===== config.mk =====
export PLATFORM = ihp-sg13g2
export DESIGN_NAME = dac_update_sequencer
export DESIGN_NICKNAME = d
export VERILOG_FILES = /design/src/rtl/dac_update_sequencer.sv
export SDC_FILE = /design/constraint.sdc
export NUM_CORES = 1
export LEC_CHECK = 0
export BUFFER_PORTS_ARGS = -buffer_cell sg13g2_buf_2
export CAP_MARGIN = 20
export CORE_MARGIN = 25
export CORE_UTILIZATION = 45
export CTS_CLUSTER_SIZE = 8
export DETAILED_ROUTE_END_ITERATION = 8
export MAX_ROUTING_LAYER = Metal4
export PLACE_DENSITY = 0.67
export SETUP_SLACK_MARGIN = 0.1
export SYNTH_ARGS = -nofsm -noshare
export SYNTH_HDL_FRONTEND = slang
export SYNTH_SLANG_ARGS = --single-unit

===== constraint.sdc =====
create_clock -name clk -period 1.4 [get_ports clk]
set_input_delay 0.07 -clock clk [delete_from_list [all_inputs] [get_ports clk]]
set_output_delay 0.07 -clock clk [all_outputs]
set_load 0.05 [all_outputs]

===== src/rtl/dac_update_sequencer.sv =====
// dac_update_sequencer: per-channel DAC shadow codes with round-robin dispatch of dirty channels to the SPI controller.
// Optional DAC_REFRESH_EN: a free-running counter periodically marks every channel dirty to recover from DAC upsets.
module dac_update_sequencer #(
    parameter int spi_slaves     = 2,
    parameter int spi_length     = 16,
    parameter int timeout_cycles = 4096,
    parameter int gap_cycles     = 4
`ifdef DAC_REFRESH_EN
    ,
    parameter int refresh_cycles = 1000000
`endif
) (
    input  logic                             clk,
    input  logic                             rst_n,
    input  logic                             wr_en,
    input  logic [$clog2(spi_slaves)-1:0]    wr_addr,
    input  logic [spi_length-1:0]            wr_data,
    output logic [spi_slaves-1:0]            spi_new_reg,
    output logic [spi_slaves*spi_length-1:0] spi_data,
    input  logic                             spi_bLDAC,
    output logic [spi_slaves-1:0]            pending,
    output logic                             busy,
    output logic                             done_pulse,
    output logic                             timeout_err
);
    localparam int AW = $clog2(spi_slaves);
    localparam int TW = $clog2(timeout_cycles + 1);
    localparam int GL = gap_cycles > 0 ? gap_cycles : 1;
    localparam int GW = GL > 1 ? $clog2(GL) : 1;
    typedef enum logic [2:0] {S_IDLE, S_ISSUE, S_WAIT_LOW, S_WAIT_HIGH, S_GAP} state_t;
    state_t                state;
    logic [AW-1:0]         cur, rr, sel, nxt_rr;
    logic [AW:0]           sum;
    logic [spi_slaves-1:0] rot;
    logic                  sel_v, active, wr_ok, wr_hit, ldac_done, tmo;
    logic [TW-1:0]         tcnt;
    logic [GW-1:0]         gcnt;
    logic                  stage_v;
    logic [spi_length-1:0] stage_d;
`ifdef DAC_REFRESH_EN
    localparam int RW = refresh_cycles > 1 ? $clog2(refresh_cycles) : 1;
    logic [RW-1:0] rcnt;
`endif
    // Rotate pending so bit 0 is the rr pointer; the lowest set bit is the next channel.
    always_comb begin
        rot = spi_slaves'({pending, pending} >> rr);
        sum = {1'b0, rr};
        sel_v = 1'b0;
        for (int i = spi_slaves - 1; i >= 0; i--)
            if (rot[i]) begin
                sum = {1'b0, rr} + (AW + 1)'(i);
                sel_v = 1'b1;
            end
    end
    assign sel       = sum >= (AW + 1)'(spi_slaves) ? AW'(sum - (AW + 1)'(spi_slaves)) : sum[AW-1:0];
    assign nxt_rr    = cur == AW'(spi_slaves - 1) ? '0 : cur + 1'b1;
    assign active    = state == S_ISSUE || state == S_WAIT_LOW || state == S_WAIT_HIGH;
    assign wr_ok     = wr_en && ({1'b0, wr_addr} < (AW + 1)'(spi_slaves));
    assign wr_hit    = wr_ok && active && wr_addr == cur;
    assign ldac_done = state == S_WAIT_HIGH && spi_bLDAC;
    assign tmo       = tcnt >= TW'(timeout_cycles);
    assign busy      = state != S_IDLE;
    always_ff @(posedge clk or negedge rst_n) begin
        if (!rst_n) begin
            state       <= S_IDLE;
            cur         <= '0;
            rr          <= '0;
            tcnt        <= '0;
            gcnt        <= '0;
            stage_v     <= 1'b0;
            stage_d     <= '0;
            spi_new_reg <= '0;
            spi_data    <= '0;
            pending     <= '0;
            done_pulse  <= 1'b0;
            timeout_err <= 1'b0;
`ifdef DAC_REFRESH_EN
            rcnt        <= '0;
`endif
        end else begin
            spi_new_reg <= '0;
            done_pulse  <= 1'b0;
            if (wr_en)
                timeout_err <= 1'b0;
            if (wr_ok && !wr_hit)
                spi_data[wr_addr*spi_length +: spi_length] <= wr_data;
            // The channel on the wire keeps its code; a write to it waits here until the transfer ends.
            if (wr_hit) begin
                stage_v <= 1'b1;
                stage_d <= wr_data;
            end
            case (state)
                S_IDLE: if (sel_v) begin
                    cur         <= sel;
                    spi_new_reg <= spi_slaves'(1) << sel;
                    state       <= S_ISSUE;
                end
                S_ISSUE: begin
                    pending[cur] <= 1'b0;
                    tcnt         <= TW'(1);
                    state        <= S_WAIT_LOW;
                end
                S_WAIT_LOW, S_WAIT_HIGH: begin
                    tcnt <= tcnt + 1'b1;
                    if (ldac_done || tmo) begin
                        rr      <= nxt_rr;
                        gcnt    <= '0;
                        state   <= S_GAP;
                        stage_v <= 1'b0;
                        if (wr_hit || stage_v)
                            spi_data[cur*spi_length +: spi_length] <= wr_hit ? wr_data : stage_d;
                        if (ldac_done)
                            done_pulse <= 1'b1;
                        else begin
                            timeout_err  <= 1'b1;
                            pending[cur] <= 1'b1;
                        end
                    end else if (state == S_WAIT_LOW && !spi_bLDAC)
                        state <= S_WAIT_HIGH;
                end
                S_GAP: begin
                    gcnt <= gcnt + 1'b1;
                    if (gcnt == GW'(GL - 1))
                        state <= S_IDLE;
                end
                default: state <= S_IDLE;
            endcase
            if (wr_ok)
                pending[wr_addr] <= 1'b1;
`ifdef DAC_REFRESH_EN
            rcnt <= rcnt == RW'(refresh_cycles - 1) ? '0 : rcnt + 1'b1;
            if (rcnt == RW'(refresh_cycles - 1))
                pending <= '1;
`endif
        end
    end
endmodule


**Yosys cells after proc, flatten, opt, wreduce, memory -nomap -nowiden**

Cells that the tools add are included.

- Reduce and logical (&&, ||, !) cells: 22
- Shift operators: 6
- Bitwise logic cells: 4
- Eq/ne operators: 10
- $lt $le $gt $ge: 6
- Multiplexer cells: 41
- Add/subtract/negate cells: 7

Operators with widths:

| operator | number |
|---|---|
| $mux W32 | 4 |
| $neg A5 Y34 | 2 |
| $shift A16 B34 Y32 const A | 2 |
| $shiftx A16 B34 Y32 | 2 |
| $bwmux W32 | 2 |
| $pmux W13 S2 | 1 |
| $mux W1 | 16 |
| $mux W16 | 1 |
| $mux W2 | 8 |
| $add A13 B1 Y13 const B | 1 |
| $ge A13 B13 Y1 const B | 1 |
| $mux W3 | 4 |
| $pmux W3 S4 | 1 |
| $pmux W2 S2 | 2 |
| $logic_and A1 B1 Y1 | 7 |
| $eq A3 B2 Y1 const B | 2 |
| $ne A2 B2 Y1 const B | 3 |
| $reduce_and A2 Y1 | 3 |
| $logic_or A1 B1 Y1 | 4 |
| $lt A1 B2 Y1 const B | 2 |
| $or A2 B2 Y2 | 2 |
| $reduce_bool A2 Y1 | 2 |
| $shr A4 B1 Y2 | 1 |
| $eq A3 B1 Y1 const B | 1 |
| 19 further kinds | 22 |

- Bits in registers: 75
- Word-level logic and storage cells: 108
- Input port bits: 21

**Logic depth before layout (Yosys ltp)**

Gate-level depths: netlist of run 1.

- Depth after elaboration: 12
- Mapped depth: 9
- Mapped depth without buffers: 5

**Worst setup path before layout of run 1**

Ideal clock, no wire load.

- Kind: register -> register
- Start point: register state[1]
- End point: register spi_data[22]
- Path buffers: 4
- Stages on the path, launching flop included: 10
- Arrival: 1061 ps
- Path slack: 216 ps
- Period minus slack after synthesis: 1184 ps
- Setup time: 122 ps
- Data required time: 1278 ps
- Cell sequence: dfrbpq_1 buf_8 nor2_2 or4_1 buf_8 a21oi_2 or2_1 buf_8 buf_8 o21ai_1

- Longest elaborated chain between the ends: 12

Ends and longest elaborated chain:

| element | RTL line | text |
|---|---|---|
| from (decl) | 31 | `state_t state;` |
| from (signal assigned) | 65 | `state <= S_IDLE;` |
| from (signal assigned) | 96 | `state <= S_ISSUE;` |
| from (signal assigned) | 101 | `state <= S_WAIT_LOW;` |
| parallel branches: the longest is 11 deep, another holds $shiftx A16 B34 Y32 | - |  |
| $mux W32 * | 92 | `case (state)` |
| to (signal, indexed assignment) | 86 | `spi_data[wr_addr*spi_length +: spi_length] <= wr_data;` |
| to (signal, indexed assignment) | 111 | `spi_data[cur*spi_length +: spi_length] <= wr_hit ? wr_data : stage_d;` |
| to (decl) | 19 | `output logic [spi_slaves*spi_length-1:0] spi_data,` |

Mark *: on every way between the ends.
A chain may end at the register's enable or synchronous reset.

**Final worst setup path of run 1**

- Start point: register cur
- End point: register spi_data[13]

- Longest elaborated chain between the ends: 9

Ends and longest elaborated chain:

| element | RTL line | text |
|---|---|---|
| from (decl) | 32 | `logic [AW-1:0] cur, rr, sel, nxt_rr;` |
| from (signal assigned) | 94 | `cur <= sel;` |
| parallel branches: the longest is 8 deep, another holds $neg A5 Y34 | - |  |
| $mux W32 * | 92 |  |

Marks and branches as above.

==> results of run 1 <==
==> metrics by stage <==
step                cells  area [sq um]  power [W]  worst slack (ns)  util [%]
global placement      421          6880    0.00717            0.0805      51.8
global route          471          7760    0.00920             0.101      58.4
CTS                   462          7620    0.00872             0.116      57.4
floorplan             336          6270    0.00643             0.216         -
finish                471          7760    0.00877             0.162      58.4
detailed placement    421          6880    0.00722            0.0358      51.8
==> synthesized netlist by cell type, types with 3 or more instances <==
library cell	number	area, sq um
or2_1	3	27.2
o21ai_1	44	399
nand4_1	4	43.5
inv_1	49	267
nand2_1	20	145
nand3_1	8	72.6
nand2b_1	3	27.2
nor3_1	10	90.7
nor2_1	11	79.8
buf_1	5	36.3
buf_2	3	27.2
buf_8	5	118
a21oi_1	8	72.6
dfrbpq_1	75	3670
a22oi_1	40	434
a21o_1	7	88.9
mux2_1	19	345
==> cells by family (layout without fill, tap and decap cells) <==
family / after synthesis / in the layout / synth area share, %
simple gates: 73 / 73 / 10.5
buf+inv: 64 / 199 / 8.11
compound gates: 103 / 103 / 16.8
mux: 19 / 19 / 5.50
flops: 75 / 75 / 58.6
xor+xnor: 2 / 2 / 0.463
==> power groups by stage <==
stage | clock network [W] | registers [W] | logic, W
detailed placement | 0 | 0.00446 | 0.00276
global placement | 0 | 0.00444 | 0.00273
finish | 0.00144 | 0.00442 | 0.00290
global route | 0.00155 | 0.00450 | 0.00315
CTS | 0.00146 | 0.00443 | 0.00283
floorplan | 0 | 0.00517 | 0.00127
==> cell type report <==
class	instances	area [sq um]
inverter	49	267
timing repair buffer	128	1300
fill	675	5520
sequential	75	3680
multi-input combinational	197	2090
clock buffer	17	392
clock inverter	5	27.2
==> worst min path at each step <==
stage	start	to
after floorplan	wr_en	timeout_err
after global placement	wr_en	timeout_err
after detailed placement	wr_en	timeout_err
after CTS	wr_addr	pending[1]
after global routing	wr_addr	pending[1]
final	wr_addr	pending[1]
==> metal layers <==
layer	share of wire [%]	routed length, microns
Metal2	53	6780
Metal3	45	5730
Metal4	1.3	171
Metal5	0	0
==> critical path, stage by stage (launching register included) <==
cell and delay, ns:
dfrbpq_2 0.19, xor2_1 0.10, or4_1 0.30, a21oi_2 0.14, or2_1 0.14, buf_2 0.16
o21ai_1 0.08
==> what timing repair did <==
action                                  4_1_cts  5_1_grt
pin swaps                                     0        4
hold buffers                                 19        0
hold endpoints to repair                     55        0
setup buffers                                 0        9
endpoints found under the setup margin       27       33
resized for setup                             6       19
==> results.yml, run 1 <==
outcome:
  status: "finished, violations left"
  violations: "fanout limit"
pwr:
  power_frac_clock_pct: 16.4
  p_comb_share_pct: 33.1
  swShare_pct: 31.4
  power_density_mw_per_mm2: 1130
  power.internal_w: 0.00601
  pwr-share-seq_pct: 50.5
  p_switching_w: 0.00276
  vdd_drop_max_mv: 10.2
  p_leak_nw: 401
placement:
  port_buffers: 59
  dp_hpwl_microns: 9500
  place_congestion: 0.627
route:
  drt-pass1-iter-count: 4
  wl_microns: 12700
  drcViolationCount: 0
  vias_per_cell: 6.11
  drt_iter0_drc: 151
  vias: 2876
  ant_nets: 0
  detail_route.wl_per_cell_microns: 26.9
sta:
  fin_crit_ns: 1.24
  tns_ns: 0
  relSlewSlack_pct: 89.7
  setup_viol: 0
  final_max_slew_viol_count: 0
  drv_fanout: 1
  timing_worst_slew_pin_value_ns: 0.257
  rsz0062_at_grt: "no"
  timing.final.crit_share_pct: 88.4
  max_freq_mhz: 808
  whs_ns: 0.0861
  fin_skew_ns: 0.00471
  hold_viol: 0
layout:
  area_delta_synth_final_pct: 23.8
  layout_common_cells: "dfrbpq_1 (73), buf_2 (69), inv_1 (54), o21ai_1 (44), a22oi_1 (40)"
  drive_gt1_share_pct: 22.7
  largest_reg_flops: 32
  num_antenna_cells: 0
  reg.largest.list: "spi_data (32), stage_d (16), tcnt (13)"
  final_nets: 489
  mostFrequentLayoutCell: "dfrbpq_1"
  regMostFlops: "spi_data"
critical_path:
  cp-end-kind: "register"
  ff2ff_path_depth: 6
  worstPathArrival_ns: 1.45
  timing.rr.start: "cur"
  r2r_slack_ns: 0.16
  cp-start-kind: "register"
  startpoint: "cur"
  crit_end: "spi_data[13]"
  critPathMaxFanout: 8
  crit_type: "register to register"
  r2r-end: "spi_data[13]"
  crit_required_ns: 1.61
die:
  core.rowCount: 30
  placeableCoreArea_sq_mm: 0.0133
  io_pins: 60
  dieArea_sq_mm: 0.0282
  initial_core_util_pct: 47.2
  taps: 0
  die_h_microns: 168
  die_w_microns: 168
grt:
  grt_max_degree: 17
  grt_use_metal4_pct: 0
  overflow: 0
  busiest_layer: "Metal2"
  grt_use_metal2_pct: 15.8
  metal3_usage_pct: 9.94
  grt_pass1_wl_microns: 20300
  groute.usage.overall_pct: 8.70
  grt_pass1_vias: 3057
  antenna_found_initial: 0
synth:
  synth.avg_cell_area_sq_um: 18.7
  synthCells: 336
  yosysWarnings: 1
  syn_nets: 357
  ys.flop_type: "dfrbpq_1"
  ys_seq_area_share_pct: 58.6
  syn_area_sq_mm: 0.00627
  ys_types: 33
  ys_ff_latch: 75
job:
  maxCapViolCount: 0
clock_network:
  cts_made_buffers: 17
  htree_levels: 4
  cts-root-buf: "buf_4"
  clock_path_buffers: 2
  clock_sinks: 75
  cts_tree: "done"
  insertion_delay_ns: 0.33
  clkTransAtPathRegs_ns: 0.03
worst_hold_path:
  hold_depth: 4
  hold_class: "input pin to register"
No activity file was read; power rests on OpenSTA's default activity.
==> inputs of run 2 (changes only) <==
CORE_UTILIZATION = 50   (was 45)
HOLD_SLACK_MARGIN = 0.15   (was default)
PLACE_DENSITY = 0.74   (was 0.67)
==> run 2 against run 1 <==
  * Critical endpoint is now timeout_err
  * The run still ends with fanout limit unresolved
  * Sequential share of layout area down 0.54 points
  * Clock skew hardly changed
  * Utilization increased by 5.9 points
==> results.yml, run 2 (same netlist as run 1, synthesis figures left out) <==
route:
  drcViolationCount: 0
  drt-pass1-iter-count: 4
  vias: 2942
  detail_route.wl_per_cell_microns: 26.1
  ant_nets: 0
  wl_microns: 12500
  drt_iter0_drc: 188
  vias_per_cell: 6.14
grt:
  grt_pass1_wl_microns: 19200
  grt_use_metal2_pct: 16.7
  grt_use_metal4_pct: 0
  grt_pass1_vias: 2992
  groute.usage.overall_pct: 9.01
  overflow: 0
  metal3_usage_pct: 10.0
  antenna_found_initial: 0
  grt_max_degree: 17
  busiest_layer: "Metal2"
layout:
  drive_gt1_share_pct: 21.5
  layout_common_cells: "dfrbpq_1 (72), buf_2 (68), inv_1 (54), o21ai_1 (44), buf_1 (42)"
  fill_cells: 609
  reg.largest.list: "spi_data (32), stage_d (16), tcnt (13)"
  regMostFlops: "spi_data"
  mostFrequentLayoutCell: "dfrbpq_1"
  largest_reg_flops: 32
  multi_input_comb_area_sq_mm: 0.00210
  final_cells: 479
  area_delta_synth_final_pct: 25.3
  final_nets: 497
  num_antenna_cells: 0
  ff_latch_area_sq_mm: 0.00368
sta:
  relSlewSlack_pct: 89.7
  whs_ns: 0.295
  hold_viol: 0
  setup_viol: 0
  final_max_slew_viol_count: 0
  fin_crit_ns: 1.25
  max_freq_mhz: 797
  tns_ns: 0
  fin_skew_ns: 0.00423
  timing_worst_slew_pin_value_ns: 0.259
  timing.final.crit_share_pct: 89.6
  rsz0062_at_grt: "yes"
  drv_fanout: 1
clock_network:
  htree_levels: 4
  insertion_delay_ns: 0.33
  clock_path_buffers: 2
  cts-root-buf: "buf_4"
  clkTransAtPathRegs_ns: 0.03
  cts_tree: "done"
  clock_sinks: 75
  cts_made_buffers: 17
die:
  core.rowCount: 29
  die_h_microns: 162
  die_w_microns: 162
  taps: 0
  placeableCoreArea_sq_mm: 0.0122
  io_pins: 60
  initial_core_util_pct: 51.3
  dieArea_sq_mm: 0.0262
critical_path:
  ff2ff_path_depth: 5
  r2r-end: "timeout_err"
  cp-end-kind: "register"
  crit_required_ns: 1.62
  r2r_slack_ns: 0.15
  cp-start-kind: "register"
  startpoint: "state[1]"
  timing.rr.start: "state[1]"
  crit_type: "register to register"
  worstPathArrival_ns: 1.47
  critPathMaxFanout: 6
pwr:
  p_leak_nw: 327
  power_density_mw_per_mm2: 1120
  vdd_drop_max_mv: 16.8
placement:
  port_buffers: 59
  dp_cells: 420
  place_congestion: 0.646
  dp_hpwl_microns: 8880
outcome:
  violations: "fanout limit"
  status: "finished, violations left"
worst_hold_path:
  holdPathEnd: "spi_data[21]"
  hold_class: "register to register"
  worstHoldStart: "spi_data[21]"
  hold_depth: 2
job:
  maxCapViolCount: 0
-- run 2: cell count changes in the layout (fill, tap and decap cells not counted), sizes merged --
cell         before  now
buf             126  132
dlygate4sd3      19   21
-- run 2: critical path, cell delays in order (launching register included) --
cell and delay [ns]:
dfrbpq_2 0.22, nor2b_2 0.15, buf_1 0.15, nand3_1 0.16, o21ai_1 0.07, dlygate4sd3_1 0.39
-- run 2: through the flow --
step / util (%) / setup WS (ns) / total power, W / cell area [sq um]
after global placement: 56.4 / 0.0926 / 0.00713 / 6880
after detailed placement: 56.4 / 0.0422 / 0.00719 / 6880
after floorplan: - / 0.216 / 0.00643 / 6270
after CTS: 62.8 / 0.0935 / 0.00869 / 7660
after global routing: 64.3 / 0.0903 / 0.00923 / 7850
final: 64.3 / 0.145 / 0.00880 / 7850
-- run 2: power breakdown --
part           total, W  switching, W  internal [W]
Sequential      0.00445      0.000325       0.00412
Clock           0.00142      0.000554      0.000871
Combinational   0.00292       0.00189       0.00103
-- run 2: worst max path at each step --
stage	end	slack [ns]
final	timeout_err	0.15
after floorplan	spi_data[22]	0.22
after CTS	spi_data[7]	0.09
after global routing	spi_data[8]	0.09
after global placement	spi_data[17]	0.09
after detailed placement	spi_data[7]	0.04
-- run 2: what timing repair did --
item	4_1_cts	5_1_grt
resized for setup	5	15
pin swaps	0	5
hold buffers	21	0
endpoints found under the setup margin	20	29
endpoints found under the hold margin	62	0
setup buffers	0	16
-- run 2: layer usage --
layer,wire length (microns),vias up
Metal5,0,-
Metal4,299,0
Metal3,5360,59
Metal2,6850,1359
Metal1,-,1524
-- run 2: cell type report --
cell class / instances / share of cell area (%)
clock buffer: 17 / 4.99
clock inverter: 5 / 0.347
inverter: 49 / 3.40
multi-input combinational: 197 / 26.7
sequential: 75 / 46.9
timing repair buffer: 136 / 17.7
==> inputs of run 3 (changes only) <==
CAP_MARGIN = default   (was 20)
clock period = 1.3 ns   (was 1.4 ns; I/O delays follow)
==> run 3 against run 2 <==
  * The run still ends with fanout limit unresolved
  * First-iteration DRC count decreased by 15%
  * Cell area increased by 2.7%
  * Worst setup slack got worse by 0.065 ns
  * Utilization increased by 1.7 points
  * Register-to-register slack got worse by 0.07 ns
  * Critical path depth increased by 3
==> results.yml, run 3 (same netlist as run 1, synthesis figures left out) <==
outcome:
  status: "finished, violations left"
  violations: "fanout limit"
sta:
  fin_crit_ns: 1.22
  setup_slack_ns: 0.0802
  max_freq_mhz: 820
  tns_ns: 0
  relSlewSlack_pct: 90.8
  setup_viol: 0
  hold_viol: 0
  whs_ns: 0.197
  drv_fanout: 1
  rsz0062_at_grt: "yes"
  timing.final.crit_share_pct: 93.8
  fin_skew_ns: 0.00300
  timing_worst_slew_pin_value_ns: 0.230
  final_max_slew_viol_count: 0
grt:
  grt_pass1_vias: 3102
  groute.usage.overall_pct: 9.07
  antenna_found_initial: 0
  grt_max_degree: 17
  overflow: 0
  grt_pass1_wl_microns: 19800
layout:
  num_antenna_cells: 0
  drive_gt1_share_pct: 22.9
  reg.largest.list: "spi_data (32), stage_d (16), tcnt (13)"
  regMostFlops: "spi_data"
  area_delta_synth_final_pct: 28.6
  final_cells: 493
  mostFrequentLayoutCell: "dfrbpq_1"
  largest_reg_flops: 32
  layout_common_cells: "dfrbpq_1 (73), buf_2 (70), inv_1 (53), buf_1 (50), o21ai_1 (44)"
  final_nets: 511
route:
  drcViolationCount: 0
  vias_per_cell: 6.11
  detail_route.wl_per_cell_microns: 25.8
  vias: 3011
  wl_microns: 12700
  drt-pass1-iter-count: 4
  ant_nets: 0
  drt_iter0_drc: 160
critical_path:
  critPathMaxFanout: 7
  crit_chain: "xor2_1 -> or4_1 -> buf_8 -> buf_16 -> buf_1 -> mux2_1 -> a22oi_1 -> o21ai_1"
  slowest_delay_ns: 0.20
  cp-end-kind: "register"
  crit_slowest_cell: "or4_1"
  crit_required_ns: 1.51
  worstPathArrival_ns: 1.43
  crit_type: "register to register"
  cp-start-kind: "register"
pwr:
  vdd_drop_max_mv: 16.6
  power_density_mw_per_mm2: 1200
  p_leak_nw: 322
  p_total_w: 0.00964
placement:
  dp_hpwl_microns: 9060
  port_buffers: 59
  dp_cells: 427
  place_ws_ns: -0.0135
  place_congestion: 0.656
clock_network:
  htree_levels: 4
  cts_tree: "done"
  clock_path_buffers: 2
  clock_sinks: 75
  insertion_delay_ns: 0.33
  cts_made_buffers: 17
  clkTransAtPathRegs_ns: 0.03
  cts-root-buf: "buf_4"
die:
  die_w_microns: 162
  taps: 0
  io_pins: 60
  die_h_microns: 162
  core.rowCount: 29
  initial_core_util_pct: 51.3
  dieArea_sq_mm: 0.0262
  placeableCoreArea_sq_mm: 0.0122
worst_hold_path:
  hold_class: "input pin to register"
job:
  maxCapViolCount: 0
-- run 3: layout make-up --
class | instances | area [sq um]
Timing Repair Buffer | 150 | 1580
Fill cell | 568 | 4150
Multi-Input combinational cell | 197 | 2120
Clock buffer | 17 | 392
Inverter | 49 | 269
Sequential cell | 75 | 3680
Clock inverter | 5 | 27.2
-- run 3: path summary, 6_finish.rpt --
path / start / endpoint / slack [ns] / cells after the start
max: cur / spi_data[17] / 0.08 / 8
min: wr_addr / stage_v / 0.20 / 5
min reg2reg: spi_data[6] / spi_data[6] / 0.30 / 2
max reg2reg: cur / spi_data[17] / 0.08 / 8
min in group asynchronous: rst_n / stage_d[2] / 0.34 / 2
max in group asynchronous: rst_n / cur / 0.37 / 6
-- run 3: routing by layer --
| metal | up-vias | wire length [microns] | track usage [%] |
|---|---|---|---|
| Metal5 | - | 0 | - |
| Metal4 | 0 | 344 | 0.156 |
| Metal3 | 72 | 5340 | 9.82 |
| Metal2 | 1392 | 7020 | 17.0 |
| Metal1 | 1547 | - | - |
-- run 3: report_power, final --
| group | internal (W) | switching (W) |
|---|---|---|
| Sequential | 0.00444 | 0.000304 |
| Clock | 0.000937 | 0.000606 |
| Combinational | 0.00125 | 0.00210 |
-- run 3: timing repair --
item | in CTS | in global routing
resized for setup | 18 | 13
hold buffers | 19 | 1
setup buffers | 6 | 18
pin swaps | 5 | 14
endpoints found under the setup margin | 30 | 34
endpoints found under the hold margin | 69 | 3
-- run 3: critical path: cells and delay by family, from the launching register on --
| kind | cells | cell delay, ns |
|---|---|---|
| xor gates and xnor gates | 1 | 0.10 |
| buffers and inverters | 3 | 0.25 |
| muxes | 1 | 0.15 |
| AOI/OAI and AO/OA | 2 | 0.21 |
| DFF | 1 | 0.19 |
| and+or+nand+nor | 1 | 0.20 |
-- run 3: metrics by stage --
stage          instance area [sq um]  utilization (%)
6_report                        8060             66.0
5_1_grt                         8060             66.0
4_1_cts                         7850             64.3
3_5_place_dp                    6940             56.9
3_3_place_gp                    6940             56.8
2_1_floorplan                   6270                -
